[config.mk]
export PLATFORM = asap7
export DESIGN_NAME = sakebi_mii_rx_packer
export DESIGN_NICKNAME = d
export VERILOG_FILES = /design/src/rtl/sakebi_mii_rx_packer.sv
export SDC_FILE = /design/constraint.sdc
export NUM_CORES = 1
export LEC_CHECK = 0
export BUFFER_PORTS_ARGS = -buffer_cell BUFx3_ASAP7_75t_R
export CORE_ASPECT_RATIO = 0.7
export CORE_MARGIN = 2
export CORE_UTILIZATION = 40
export CORNER = BC
export DETAILED_ROUTE_END_ITERATION = 8
export PLACE_DENSITY_LB_ADDON = 0.2
export SKIP_CTS_REPAIR_TIMING = 1
export SLEW_MARGIN = 20
export SYNTH_ARGS = -nofsm -noshare
export SYNTH_HDL_FRONTEND = slang
export SYNTH_SLANG_ARGS = --single-unit
[constraint.sdc]
# times in ps, capacitances in fF
create_clock -name i_wr_clk -period 245 [get_ports i_wr_clk]
set_input_delay 49 -clock i_wr_clk [delete_from_list [all_inputs] [get_ports i_wr_clk]]
set_output_delay 49 -clock i_wr_clk [all_outputs]
set_load 2 [all_outputs]
[src/rtl/sakebi_mii_rx_packer.sv]
// MII RX packer: strips preamble/SFD, packs nibbles into {err,last,byte} words for the RX FIFO.
// Define SAKEBI_MII_RX_FCS_CHECK_EN to fold a CRC-32 FCS check into the final err flag.
module sakebi_mii_rx_packer #(
  parameter int unsigned PREAMBLE_MIN = 2,
  parameter int unsigned CNT_WIDTH    = 8
) (
  input  logic                 i_wr_clk,
  input  logic                 i_wr_rstn,
  input  logic                 i_rx_dv,
  input  logic                 i_rx_er,
  input  logic [3:0]           i_rxd,
  input  logic                 i_fifo_ready,
  output logic                 o_fifo_wr_en,
  output logic [9:0]           o_fifo_wr_data,
  output logic [CNT_WIDTH-1:0] o_frame_cnt,
  output logic [CNT_WIDTH-1:0] o_drop_cnt
);

  localparam int unsigned        PreSat = (PREAMBLE_MIN == 0) ? 1 : PREAMBLE_MIN;
  localparam int unsigned        PreW   = $clog2(PreSat + 1);
  localparam logic [PreW-1:0]    PreMax = PreW'(PreSat);
  localparam logic [CNT_WIDTH-1:0] CntMax = {CNT_WIDTH{1'b1}};

  typedef enum logic [2:0] {StIdle, StPre, StData, StSkip, StAbort} state_e;

  state_e state_q, state_d, entry_state;

  logic [PreW-1:0]      pre_cnt_q;
  logic                 armed_q, phase_q, pend_q, err_q, wrote_q, close_q;
  logic [3:0]           low_q;
  logic [7:0]           pend_byte_q;
  logic                 fcs_bad;
  logic                 wr_due, wr_ok, wr_fail;
  logic [9:0]           wr_word;
  logic                 nib_in, byte_done, sfd_hit, pre_start;
  logic                 wr_en_q;
  logic [9:0]           wr_data_q;
  logic [CNT_WIDTH-1:0] frame_cnt_q, drop_cnt_q;

  assign nib_in    = (state_q == StData) && !close_q && i_rx_dv;
  assign byte_done = nib_in && phase_q;
  assign sfd_hit   = (state_q == StPre) && (state_d == StData);
  assign pre_start = (state_d == StPre) && (state_q != StPre);
  assign wr_ok     = wr_due && i_fifo_ready;
  assign wr_fail   = wr_due && !i_fifo_ready;

  // Where a new frame starts from; armed_q ignores a frame already in flight at reset release.
  always_comb begin
    entry_state = StIdle;
    if (i_rx_dv) begin
      entry_state = (armed_q && (i_rxd == 4'h5)) ? StPre : StSkip;
    end
  end

  // State register
  always_ff @(posedge i_wr_clk or negedge i_wr_rstn) begin
    if (!i_wr_rstn) begin
      state_q <= StIdle;
    end else begin
      state_q <= state_d;
    end
  end

  // Next-state logic
  always_comb begin
    state_d = state_q;
    unique case (state_q)
      StIdle: state_d = entry_state;
      StPre: begin
        if (!i_rx_dv) begin
          state_d = StIdle;
        end else if ((i_rxd == 4'hD) && (pre_cnt_q >= PreMax)) begin
          state_d = StData;
        end else if (i_rxd != 4'h5) begin
          state_d = StSkip;
        end
      end
      StData: begin
        if (wr_fail) begin
          state_d = StAbort;
        end else if (close_q) begin
          state_d = entry_state;
        end else if (!i_rx_dv && !pend_q) begin
          state_d = StIdle;
        end
      end
      StSkip: begin
        if (!i_rx_dv) state_d = StIdle;
      end
      StAbort: begin
        if (!i_rx_dv && i_fifo_ready) state_d = StIdle;
      end
      default: state_d = StIdle;
    endcase
  end

  // Write decision. The final word is issued one cycle after dv drops (close_q) so that
  // consecutive writes stay at least two cycles apart.
  always_comb begin
    wr_due  = 1'b0;
    wr_word = '0;
    unique case (state_q)
      StData: begin
        if (close_q) begin
          wr_due  = 1'b1;
          wr_word = {err_q | phase_q | fcs_bad, 1'b1, pend_byte_q};
        end else if (byte_done && pend_q) begin
          wr_due  = 1'b1;
          wr_word = {2'b00, pend_byte_q};
        end
      end
      StAbort: begin
        if (!i_rx_dv && i_fifo_ready && wrote_q) begin
          wr_due  = 1'b1;
          wr_word = 10'h300;
        end
      end
      default: ;
    endcase
  end

  // Nibble packing and per-frame flags
  always_ff @(posedge i_wr_clk or negedge i_wr_rstn) begin
    if (!i_wr_rstn) begin
      pre_cnt_q   <= '0;
      armed_q     <= 1'b0;
      phase_q     <= 1'b0;
      pend_q      <= 1'b0;
      err_q       <= 1'b0;
      wrote_q     <= 1'b0;
      close_q     <= 1'b0;
      low_q       <= '0;
      pend_byte_q <= '0;
    end else begin
      if (!i_rx_dv) armed_q <= 1'b1;

      if (pre_start) begin
        pre_cnt_q <= PreW'(1);
      end else if ((state_q == StPre) && i_rx_dv && (i_rxd == 4'h5) && (pre_cnt_q != PreMax)) begin
        pre_cnt_q <= pre_cnt_q + 1'b1;
      end

      if (sfd_hit) begin
        phase_q <= 1'b0;
        pend_q  <= 1'b0;
        err_q   <= 1'b0;
        wrote_q <= 1'b0;
        close_q <= 1'b0;
      end else if (state_q == StData) begin
        if (close_q) begin
          close_q <= 1'b0;
          pend_q  <= 1'b0;
        end else if (nib_in) begin
          if (i_rx_er) err_q <= 1'b1;
          if (byte_done) begin
            pend_byte_q <= {i_rxd, low_q};
            pend_q      <= 1'b1;
            phase_q     <= 1'b0;
          end else begin
            low_q   <= i_rxd;
            phase_q <= 1'b1;
          end
        end else if (pend_q) begin
          close_q <= 1'b1;
        end
      end

      if (wr_ok) wrote_q <= 1'b1;
    end
  end

`ifdef SAKEBI_MII_RX_FCS_CHECK_EN
  logic [31:0] crc_q;

  function automatic logic [31:0] crc32_byte(input logic [31:0] crc, input logic [7:0] data);
    logic [31:0] c;
    c = crc ^ {24'h0, data};
    for (int i = 0; i < 8; i++) begin
      c = c[0] ? ((c >> 1) ^ 32'hEDB88320) : (c >> 1);
    end
    return c;
  endfunction

  always_ff @(posedge i_wr_clk or negedge i_wr_rstn) begin
    if (!i_wr_rstn) begin
      crc_q <= '1;
    end else if (sfd_hit) begin
      crc_q <= '1;
    end else if (byte_done) begin
      crc_q <= crc32_byte(crc_q, {i_rxd, low_q});
    end
  end

  // Running the CRC over data plus FCS leaves the fixed residue on a good frame.
  assign fcs_bad = (crc_q != 32'hDEBB20E3);
`else
  assign fcs_bad = 1'b0;
`endif

  // Registered FIFO port and saturating counters
  always_ff @(posedge i_wr_clk or negedge i_wr_rstn) begin
    if (!i_wr_rstn) begin
      wr_en_q     <= 1'b0;
      wr_data_q   <= '0;
      frame_cnt_q <= '0;
      drop_cnt_q  <= '0;
    end else begin
      wr_en_q <= wr_ok;
      if (wr_ok) wr_data_q <= wr_word;
      if (wr_ok && wr_word[8] && !wr_word[9] && (frame_cnt_q != CntMax)) begin
        frame_cnt_q <= frame_cnt_q + 1'b1;
      end
      if (wr_fail && (drop_cnt_q != CntMax)) begin
        drop_cnt_q <= drop_cnt_q + 1'b1;
      end
    end
  end

  assign o_fifo_wr_en   = wr_en_q;
  assign o_fifo_wr_data = wr_data_q;
  assign o_frame_cnt    = frame_cnt_q;
  assign o_drop_cnt     = drop_cnt_q;

endmodule
# [Word level (Yosys, flattened, before mapping)]
# Index checks and enable logic that the tools add are counted.
[word_totals] regBits=50 input_bits=9 elab_cells=117
[classes] addsub=3 n_lt_le_gt_ge=1 eq_ne=14 muxes=43 n_bitwise=4 n_reduce_logical=38
[op_table] op="two-way mux 1 bit" n=25
[op_table] op="two-way mux 3 bit" n=8
[op_table] op="logical AND 1 bit" n=20
[op_table] op="two-way mux 10 bit" n=2
[op_table] op="one-hot mux 10 bit (2 select lines)" n=1
[op_table] op="adder 8 x 1 -> 8 bit, second input constant" n=2
[op_table] op="inequality test 8 bit, second input constant" n=2
[op_table] op="one-hot mux 3 bit (5 select lines)" n=1
[op_table] op="AND reduction 5 bit" n=2
[op_table] op="nonzero test 2 bit" n=5
[op_table] op="== test 3 x 2 -> 1 bit, second input constant" n=3
[op_table] op="two-way mux 2 bit" n=4
[op_table] op="two-way mux 8 bit" n=1
[op_table] op="== test 3 x 1 -> 1 bit, second input constant" n=2
[op_table] op="AND reduction 3 bit" n=2
[op_table] op="nonzero test 3 bit" n=2
[op_table] op="logical NOT 1 bit" n=5
[op_table] op="== test 4 x 3 -> 1 bit, second input constant" n=1
[op_table] op="== test 4 bit, second input constant" n=1
[op_table] op="inequality test 4 x 3 -> 1 bit, second input constant" n=1
[op_table] op="AND reduction 4 bit" n=1
[op_table] op="== test 3 bit, second input constant" n=1
[op_table] op="logical NOT 3 bit" n=1
[op_table] op="inequality test 3 x 1 -> 1 bit, second input constant" n=1
[op_table] op="other kinds (7)" n=9

# [Depth between registers and ports, before layout]
# Gate-level depths: netlist of the first run.
[logic_depth] ltp_word=15 depth_mapped=7

# [Worst setup path before layout of the first run]
# Ideal clock, no wire load.
[synth_timing] path_kind="reg2reg" start="register state_q[2]" end="register pend_byte_q[6]" arrival_time_ps=189.6 required_ps=230.3 setup_slack_ps=40.7 stages_incl_launch_ff=7 n_path_buf=1 synth_period_minus_slack_ps=204.3 cell_sequence="DFFASRHQNx1 INVx1 OR5x1 OR2x2 BUFx3 NAND2x1 OA21x2"
[synth_via] elab_chain_len=15 elab_cells_between_ends=26 classes_between="eq/ne: 5; mux: 12; bitwise: 1; reduce/logical: 8"
[synth_rtl] element="start: declaration" line_no="26" source="state_e state_q, state_d, entry_state;"
[synth_rtl] element="start signal: assignment" line_no="58" source="state_q <= StIdle;"
[synth_rtl] element="start signal: assignment" line_no="60" source="state_q <= state_d;"
[synth_rtl] element="== test 3 x 2 -> 1 bit"
[synth_rtl] element="logical AND 1 bit (2 in series)" line_no="40" source="assign nib_in = (state_q == StData) && !close_q && i_rx_dv;"
[synth_rtl] element="logical AND 1 bit" line_no="41" source="assign byte_done = nib_in && phase_q;"
[synth_rtl] element="logical AND 1 bit" line_no="107" source="end else if (byte_done && pend_q) begin"
[synth_rtl] element="two-way mux 1 bit" line_no="107"
[synth_rtl] element="two-way mux 1 bit" line_no="104" source="if (close_q) begin"
[synth_rtl] element="one-hot mux 1 bit (2 select lines)" line_no="102" source="unique case (state_q)"
[synth_rtl] element="logical AND 1 bit" line_no="45" source="assign wr_fail = wr_due && !i_fifo_ready;"
[synth_rtl] element="two-way mux 3 bit" line_no="79" source="if (wr_fail) begin"
[synth_rtl] element="one-hot mux 3 bit (5 select lines)" line_no="67" source="unique case (state_q)"
[synth_rtl] element="== test 3 x 2 -> 1 bit" line_no="42" source="assign sfd_hit = (state_q == StPre) && (state_d == StData);"
[synth_rtl] element="logical AND 1 bit" line_no="42"
[synth_rtl] element="NOT 1 bit (no source line)"
[synth_rtl] element="AND reduction 5 bit (no source line) *"
[synth_rtl] element="end signal: assignment" line_no="156" source="pend_byte_q <= {i_rxd, low_q};"
[synth_rtl] element="end: declaration" line_no="31" source="logic [7:0] pend_byte_q;"
# Mark *: on every way between the ends. The rest lies on a longest branch, timed or not.
# A chain may end at the register's enable or synchronous reset.

# [Final worst setup path of the first run]
[layout_timing] start="register close_q" end="register drop_cnt_q[2], in the netlist o_drop_cnt[2]"
[layout_via] elab_chain_len=10
[layout_rtl] element="start: declaration" line_no="29" source="logic armed_q, phase_q, pend_q, err_q, wrote_q, close_q;"
[layout_rtl] element="start signal: assignment" line_no="131" source="close_q <= 1'b0;"
[layout_rtl] element="start signal: assignment" line_no="148" source="close_q <= 1'b0;"
[layout_rtl] element="start signal: assignment" line_no="151" source="close_q <= 1'b0;"
[layout_rtl] element="logical NOT 1 bit" line_no="40"
[layout_rtl] element="logical AND 1 bit (2 in series)" line_no="40"
[layout_rtl] element="logical AND 1 bit" line_no="41"
[layout_rtl] element="logical AND 1 bit" line_no="107"
[layout_rtl] element="two-way mux 1 bit" line_no="107"
[layout_rtl] element="two-way mux 1 bit *" line_no="104"
[layout_rtl] element="one-hot mux 1 bit (2 select lines) *" line_no="102"
[layout_rtl] element="logical AND 1 bit *" line_no="45"
[layout_rtl] element="logical AND 1 bit *" line_no="213" source="if (wr_fail && (drop_cnt_q != CntMax)) begin"
[layout_rtl] element="end signal: assignment" line_no="214" source="drop_cnt_q <= drop_cnt_q + 1'b1;"
[layout_rtl] element="end: declaration" line_no="38" source="logic [CNT_WIDTH-1:0] frame_cnt_q, drop_cnt_q;"
# Marked as above.

==> results of run 1 <==
-- logic make-up (layout without fill, tap and decap cells) --
group | count (synthesis) | after routing | share of synthesized area
DFF | 50 | 50 | 0.502
other | 1 | 50 | 0.00116
buffers and inverters | 50 | 93 | 0.0692
AOI/OAI and AO/OA | 50 | 50 | 0.156
and+or+nand+nor | 84 | 84 | 0.212
xor gates and xnor gates | 14 | 14 | 0.0595
-- through the flow --
| step | hold slack [ps] | setup slack (ps) | area (µm²) | util |
|---|---|---|---|---|
| final | 12.4 | 36.0 | 45.7 | 0.505 |
| after global routing | 12.0 | 31.4 | 45.7 | 0.505 |
| after CTS | 12.5 | 36.8 | 45.7 | 0.505 |
| after detailed placement | 38.1 | 33.6 | 44.6 | 0.493 |
| after global placement | 38.0 | 35.4 | 44.6 | 0.493 |
| after floorplan | 32.1 | 40.7 | 39.9 | - |
-- critical path, cell delays in order, from the launching register on --
cell and delay [ps]:
DFFASRHQNx1 59, NOR2x1 15, AND3x1 29, AOI21x1 30, OR5x1 39, XNOR2x2 22
-- state kept, by name, summed over array words and instances (netlist names), 2 cells and up --
register	count
low_q	4
o_frame_cnt	8
pre_cnt_q	2
pend_byte_q	8
o_drop_cnt	8
o_fifo_wr_data	10
state_q	3
-- cells in the final DEF (no fill, tap or decap), types with 10 or more instances in the layout --
cell type / count
XNOR2x2: 13
INVx1: 41
DFFASRHQNx1: 50
OR3x1: 22
BUFx3: 42
TIEHIx1: 50
OA21x2: 11
NOR2x1: 10
OAI21x1: 15
OR4x1: 10
-- report_power, final --
part	internal (mW)	switching, mW
logic	0.252	0.243
registers	0.427	0.0892
clock network	0.0740	0.108
total	0.753	0.440
-- layer usage --
layer	global-route usage	vias to the layer above	part of all wire	routed length (µm)
M4	0.0144	29	0.085	62
M1	-	966	-	-
M6	0	0	0	0
M2	0.121	1448	0.43	310
M3	0.0846	138	0.45	327
M5	0.0122	0	0.033	24
M7	0	-	0	0
-- layout make-up --
type / count / area share
clock inverter: 2 / 0.00862
timing repair buffer: 42 / 0.0805
sequential: 50 / 0.415
tap: 58 / 0.0370
multi-input combinational: 148 / 0.353
tie: 50 / 0.0479
clock buffer: 6 / 0.0150
inverter: 43 / 0.0428
-- final timing paths --
| kind | endpoint | slack [ps] | depth (start not counted) |
|---|---|---|---|
| worst max-delay path | o_drop_cnt[2]$_DFFE_PN0P_ | 36 | 5 |
| worst min-delay path | armed_q$_DFFE_PN0N_ | 12 | 2 |
| worst max register to register | o_drop_cnt[2]$_DFFE_PN0P_ | 36 | 5 |
| worst min register to register | o_fifo_wr_data[5]$_DFFE_PN0P_ | 38 | 1 |
| max in group asynchronous | state_q[2]$_DFF_PN0_ | 194 | 1 |
| min in group asynchronous | o_fifo_wr_data[1]$_DFFE_PN0P_ | 13 | 1 |
==> results.cfg, run 1 <==
[placed_design]
gp_congestion = 0.550
io_buffers = 35
dpl.hpwl_um = 544
placed_cells = 391

[floorplan]
die_h_um = 12.1
num_rows = 29
pin_count = 36
dieArea_um2 = 189
start_util = 0.417
die_x_um = 15.6
core_um2 = 90.5

[sta]
finalClockSkew_ps = 3.37
fmax_mhz = 4790
slew_headroom = 0.591
setup_viol = 0
min_period_ps = 209
finalSetupTns_ps = 0
worst_pin_slew_ps = 131
rsz0062_at_grt = no
hold_violations = 0
finalCritPeriodShare = 0.853
slew_violations = 0

[synth]
synth_area_leaders = DFFASRHQNx1 (50%), XNOR2x2 (5.5%), OR3x1 (5.1%), INVx1 (4.8%), OAI21x1 (4.6%)
synth-async-reset-ratio = 1.00
synth-seq-cells = 50
yosys_warnings = 1
seq_area_frac_synth = 0.502
synth_top_area_share = 0.502
ys_types = 37
ys.flop_type = DFFASRHQNx1
syn-cell-area_um2 = 37.7
yosysTopAreaCell = DFFASRHQNx1
yosysMostFrequentCell = DFFASRHQNx1
ys_top_cells_by_count = DFFASRHQNx1 (50), INVx1 (41), OR3x1 (22)
synth_area_per_cell_um2 = 0.152
synth_cells = 249

[cells_and_area]
fillers = 497
drive_above_1_share = 0.305
ff_latch_area_um2 = 19.0
nets = 349
final_cells = 399
multiInputGateArea_um2 = 16.1
syn_to_final_growth_pct = 21.0
diodes = 0

[cts]
cts_root_buf = BUFx4
clock_path_buffers = 2
cts_sinks = 50
numCtsBuffers = 5
cts_tree = done
clk_latency_ps = 45
htree_levels = 2
path_clk_slew_ps = 22

[drt]
vias_per_cell = 6.47
totalWireLength_um = 726
routedWlPerCell_um = 1.82
drt_iter0_markers = 34
drc = 0
postRouteAntennaNets = 0
dr_total_vias = 2581
drt_pass1_iterations = 3

[global_route]
grt_pass1_wl_mm = 1.19
grt_max_degree = 51
grt_usage = 0.0475
grt-ovfl-total = 0
grt_pass1_vias = 2276

[outcome]
status = completed

[setup_path]
endpoint_kind = flop
cp_data_required_time_ps = 276
critPathKind = reg -> reg
cp_max_fo = 13
start_kind = flop
worstPathArrival_ps = 240
r2r_start = close_q$_DFFE_PN0P_
crit_start = close_q$_DFFE_PN0P_

[min_path]
min_from = i_rx_dv
hold_path_class = in -> reg

[power]
p_leak_nw = 22.6
powerDensity_nw_per_um2 = 26100
finalPower_mw = 1.19
ir_worst_vdd_v = 0.00493

[run]
drv_cap = 0
No activity file was read; power rests on OpenSTA's default activity.
==> inputs of run 2 (changes only) <==
- CELL_PAD_IN_SITES_DETAIL_PLACEMENT: unset -> 0
- CELL_PAD_IN_SITES_GLOBAL_PLACEMENT: unset -> 2
==> results.cfg, run 2 (same netlist as run 1, synthesis figures left out) <==
[outcome]
status = completed

[sta]
finalCritPeriodShare = 0.859
slew_violations = 0
slew_headroom = 0.598
finalSetupTns_ps = 0
timing.hold.ws_ps = 12.1
finalClockSkew_ps = 2.96
fmax_mhz = 4750
hold_violations = 0
min_period_ps = 211
worst_pin_slew_ps = 129
setup_viol = 0
rsz0062_at_grt = no

[global_route]
grt_usage = 0.0475
grt-ovfl-total = 0
grt_pass1_wl_mm = 1.17
grt_max_degree = 51
grt_pass1_vias = 2254

[cts]
clock_path_buffers = 2
htree_levels = 2
cts_sinks = 50
path_clk_slew_ps = 20
cts_root_buf = BUFx4
numCtsBuffers = 5
clk_latency_ps = 44
cts_tree = done

[power]
ir_worst_vdd_v = 0.00443
powerDensity_nw_per_um2 = 26100
p_clk_frac = 0.141
p_sw_frac = 0.364
p_int_mw = 0.751
switching_power_mw = 0.431
p_leak_nw = 22.6
seq_power_share = 0.435
pwr-share-comb = 0.425
finalPower_mw = 1.18

[floorplan]
die_x_um = 15.6
num_rows = 29
core_um2 = 90.5
dieArea_um2 = 189
start_util = 0.417
pin_count = 36
die_h_um = 12.1

[setup_path]
path_cells = NOR2x1 -> AND3x1 -> AOI21x1 -> BUFx3 -> OA21x2 -> OA31x2
critPathSlowestCell = DFFASRHQNx1
cp_data_required_time_ps = 276
cp_max_fo = 11
worstPathArrival_ps = 241
r2r_cells = 6
critPathKind = reg -> reg
worstReg2RegEnd = pre_cnt_q[1]$_DFFE_PN0P_
endpoint_kind = flop
r2r_start = state_q[1]$_DFF_PN0_
r2r_slack_ps = 34
max_stage_delay_ps = 58
start_kind = flop

[min_path]
min_to = armed_q$_DFFE_PN0N_
min_from = i_rx_dv
hold_path_class = in -> reg
whs_path_depth = 2

[drt]
dr_total_vias = 2528
wl_m4_um = 62
m3WireLength_um = 320
routedWlPerCell_um = 1.83
postRouteAntennaNets = 0
maxUsedRoutingLayer = M5
wl_m2_um = 323
drt_iter0_markers = 64
vias_per_cell = 6.35
totalWireLength_um = 727
drt_pass1_iterations = 2
drc = 0

[placed_design]
gp_congestion = 0.560
placed_cells = 391
io_buffers = 35
dpl.hpwl_um = 542

[cells_and_area]
nets = 349
drive_above_1_share = 0.303
diodes = 0
final_util = 0.501
final_cells = 398
syn_to_final_growth_pct = 20.2
fillers = 498
largest_register_ffs = 10
final_cell_mix = DFFASRHQNx1 (50), TIEHIx1 (50), BUFx3 (42)

[run]
drv_cap = 0
run 2: cell types whose count changed in the layout (fill, tap and decap cells not counted):
cell	delta
CKINVDCx5p33	-1
run 2: metal layers:
metal  vias to the layer above  GRT usage
M1                         965          -
M5                           0     0.0114
M3                         112     0.0819
M7                           -          0
M2                        1422      0.120
M6                           0          0
M4                          29     0.0198
run 2: metrics by stage:
step	worst slack [ps]	instance area, µm²
6_report	34.5	45.3
5_1_grt	29.4	45.3
4_1_cts	35.8	45.3
3_5_place_dp	36.2	44.6
3_3_place_gp	37.6	44.6
2_1_floorplan	40.7	39.9
run 2: worst max path at each step:
| stage | startpoint | end | slack [ps] | cells after the start |
|---|---|---|---|---|
| 2_1_floorplan | state_q[2]$_DFF_PN0_ | pend_byte_q[6]$_DFFE_PN0P_ | 41 | 6 |
| 3_3_place_gp | i_rx_dv | pre_cnt_q[1]$_DFFE_PN0P_ | 38 | 7 |
| 3_5_place_dp | i_rx_dv | pre_cnt_q[1]$_DFFE_PN0P_ | 36 | 7 |
| 4_1_cts | state_q[1]$_DFF_PN0_ | pre_cnt_q[1]$_DFFE_PN0P_ | 36 | 6 |
| 5_1_grt | state_q[1]$_DFF_PN0_ | pre_cnt_q[1]$_DFFE_PN0P_ | 29 | 6 |
| 6_report | state_q[1]$_DFF_PN0_ | pre_cnt_q[1]$_DFFE_PN0P_ | 34 | 6 |
run 2: layout make-up:
class	instances	area [µm²]	share of cell area
clock buffer	6	0.685	0.0151
clock inverter	1	0.0729	0.00161
inverter	43	1.95	0.0431
multi-input combinational	148	16.1	0.356
sequential	50	19.0	0.418
tap	58	1.69	0.0373
tie	50	2.19	0.0482
timing repair buffer	42	3.67	0.0810
run 2: worst max-delay path, delay by kind of cell (launching register included):
| family | cells | cell delay, ps |
|---|---|---|
| compound gates | 3 | 72 |
| buf+inv | 1 | 28 |
| simple gates | 2 | 38 |
| flops | 1 | 58 |
run 2: power by group through the flow:
stage / Sequential (mW) / Combinational, mW / Clock [mW]
finish: 0.514 / 0.502 / 0.166
global route: 0.520 / 0.528 / 0.180
CTS: 0.513 / 0.506 / 0.170
detailed placement: 0.522 / 0.504 / 0
global placement: 0.522 / 0.505 / 0
floorplan: 0.516 / 0.369 / 0
==> inputs of run 3 (changes only) <==
- REMOVE_ABC_BUFFERS: unset -> 1
==> results.cfg, run 3 (same netlist as run 1, synthesis figures left out) <==
[outcome]
status = completed

[cts]
htree_levels = 2
path_clk_slew_ps = 22
clock_path_buffers = 2
cts_tree = done
clk_latency_ps = 44
numCtsBuffers = 5
cts_sinks = 50
cts_root_buf = BUFx4

[setup_path]
endpoint_kind = flop
worstPathArrival_ps = 241
cp_data_required_time_ps = 278
endpoint = o_drop_cnt[2]$_DFFE_PN0P_
r2r_slack_ps = 37
critPathKind = reg -> reg
crit_start = state_q[1]$_DFF_PN0_
r2r_cells = 5
r2r_start = state_q[1]$_DFF_PN0_
start_kind = flop
worstReg2RegEnd = o_drop_cnt[2]$_DFFE_PN0P_
cp_max_fo = 13

[drt]
dr_total_vias = 2477
routedWlPerCell_um = 1.77
drt_iter0_markers = 47
postRouteAntennaNets = 0
wl_m2_um = 334
drc = 0
drt_pass1_iterations = 2
totalWireLength_um = 703
m3WireLength_um = 304
vias_per_cell = 6.22
wl_m4_um = 46

[floorplan]
die_x_um = 15.6
start_util = 0.417
num_rows = 29
pin_count = 36
dieArea_um2 = 189
die_h_um = 12.1
core_um2 = 90.5

[sta]
min_period_ps = 208
timing.hold.ws_ps = 10.7
fmax_mhz = 4800
finalClockSkew_ps = 3.33
slew_headroom = 0.530
rsz0062_at_grt = no
setup_viol = 0
finalCritPeriodShare = 0.850
slew_violations = 0
hold_violations = 0
worst_pin_slew_ps = 150
finalSetupTns_ps = 0

[cells_and_area]
diodes = 0
largest_register_ffs = 10
fillers = 502
syn_to_final_growth_pct = 20.0
final_cell_mix = DFFASRHQNx1 (50), TIEHIx1 (50), BUFx3 (42)
nets = 349
drive_above_1_share = 0.303

[run]
drv_cap = 0

[global_route]
grt-ovfl-total = 0
grt_pass1_wl_mm = 1.17
grt_usage = 0.0473
grt_max_degree = 51
grt_pass1_vias = 2274

[placed_design]
io_buffers = 35
gp_congestion = 0.557
dpl.hpwl_um = 534

[power]
ir_worst_vdd_v = 0.00441
powerDensity_nw_per_um2 = 25800
p_leak_nw = 22.5

[min_path]
hold_path_class = in -> async
-- run 3: how the worst min path moves through the flow --
stage                     cells after the start                            end  slack [ps]                          start
after floorplan                               0            armed_q$_DFFE_PN0N_          32                      i_wr_rstn
after global placement                        1  o_fifo_wr_data[6]$_DFFE_PN0P_          38  o_fifo_wr_data[6]$_DFFE_PN0P_
after detailed placement                      1  o_fifo_wr_data[3]$_DFFE_PN0P_          38  o_fifo_wr_data[3]$_DFFE_PN0P_
after CTS                                     2            armed_q$_DFFE_PN0N_          12                        i_rx_dv
after global routing                          2            armed_q$_DFFE_PN0N_          10                        i_rx_dv
final                                         1      o_drop_cnt[6]$_DFFE_PN0P_          11                      i_wr_rstn
-- run 3: critical path, cell delays in order, from the launching register on --
cell	delay [ps]
DFFASRHQNx1	58
INVx2	24
AND3x1	23
AOI21x1	27
OR5x1	39
XNOR2x2	22
-- run 3: power breakdown --
part	total [mW]	leakage, nW	switching [mW]	internal, mW
clock network	0.156	0.511	0.101	0.0546
registers	0.515	5.70	0.0881	0.427
logic	0.498	16.3	0.244	0.254
total	1.17	22.5	0.433	0.736
-- run 3: cell type report --
class                   count  area [µm²]  area share
well taps                  58        1.69      0.0374
tie cells                  50        2.19      0.0483
multi-input cells         148        16.1       0.356
repair buffers             42        3.67      0.0812
inverters                  43        1.95      0.0432
flip-flops and latches     50        19.0       0.419
clock inverters             2       0.175     0.00386
clock buffers               5       0.510      0.0113
-- run 3: metrics by stage --
stage / power (mW) / cell area [µm²] / worst slack (ps) / cells / utilization
final: 1.17 / 45.3 / 36.7 / 398 / 0.500
after global routing: 1.22 / 45.3 / 30.5 / 398 / 0.500
after CTS: 1.18 / 45.3 / 37.2 / 398 / 0.500
after detailed placement: 1.03 / 44.6 / 33.4 / 391 / 0.493
after global placement: 1.03 / 44.6 / 34.2 / 391 / 0.493
after floorplan: 0.871 / 39.2 / 34.5 / 291 / -
-- run 3: layer usage --
| layer | part of all wire | GRT usage | up-vias |
|---|---|---|---|
| M7 | 0 | 0 | - |
| M6 | 0 | 0 | 0 |
| M5 | 0.026 | 0.0122 | 0 |
| M4 | 0.065 | 0.0163 | 27 |
| M3 | 0.43 | 0.0825 | 92 |
| M2 | 0.48 | 0.121 | 1393 |
| M1 | - | - | 965 |
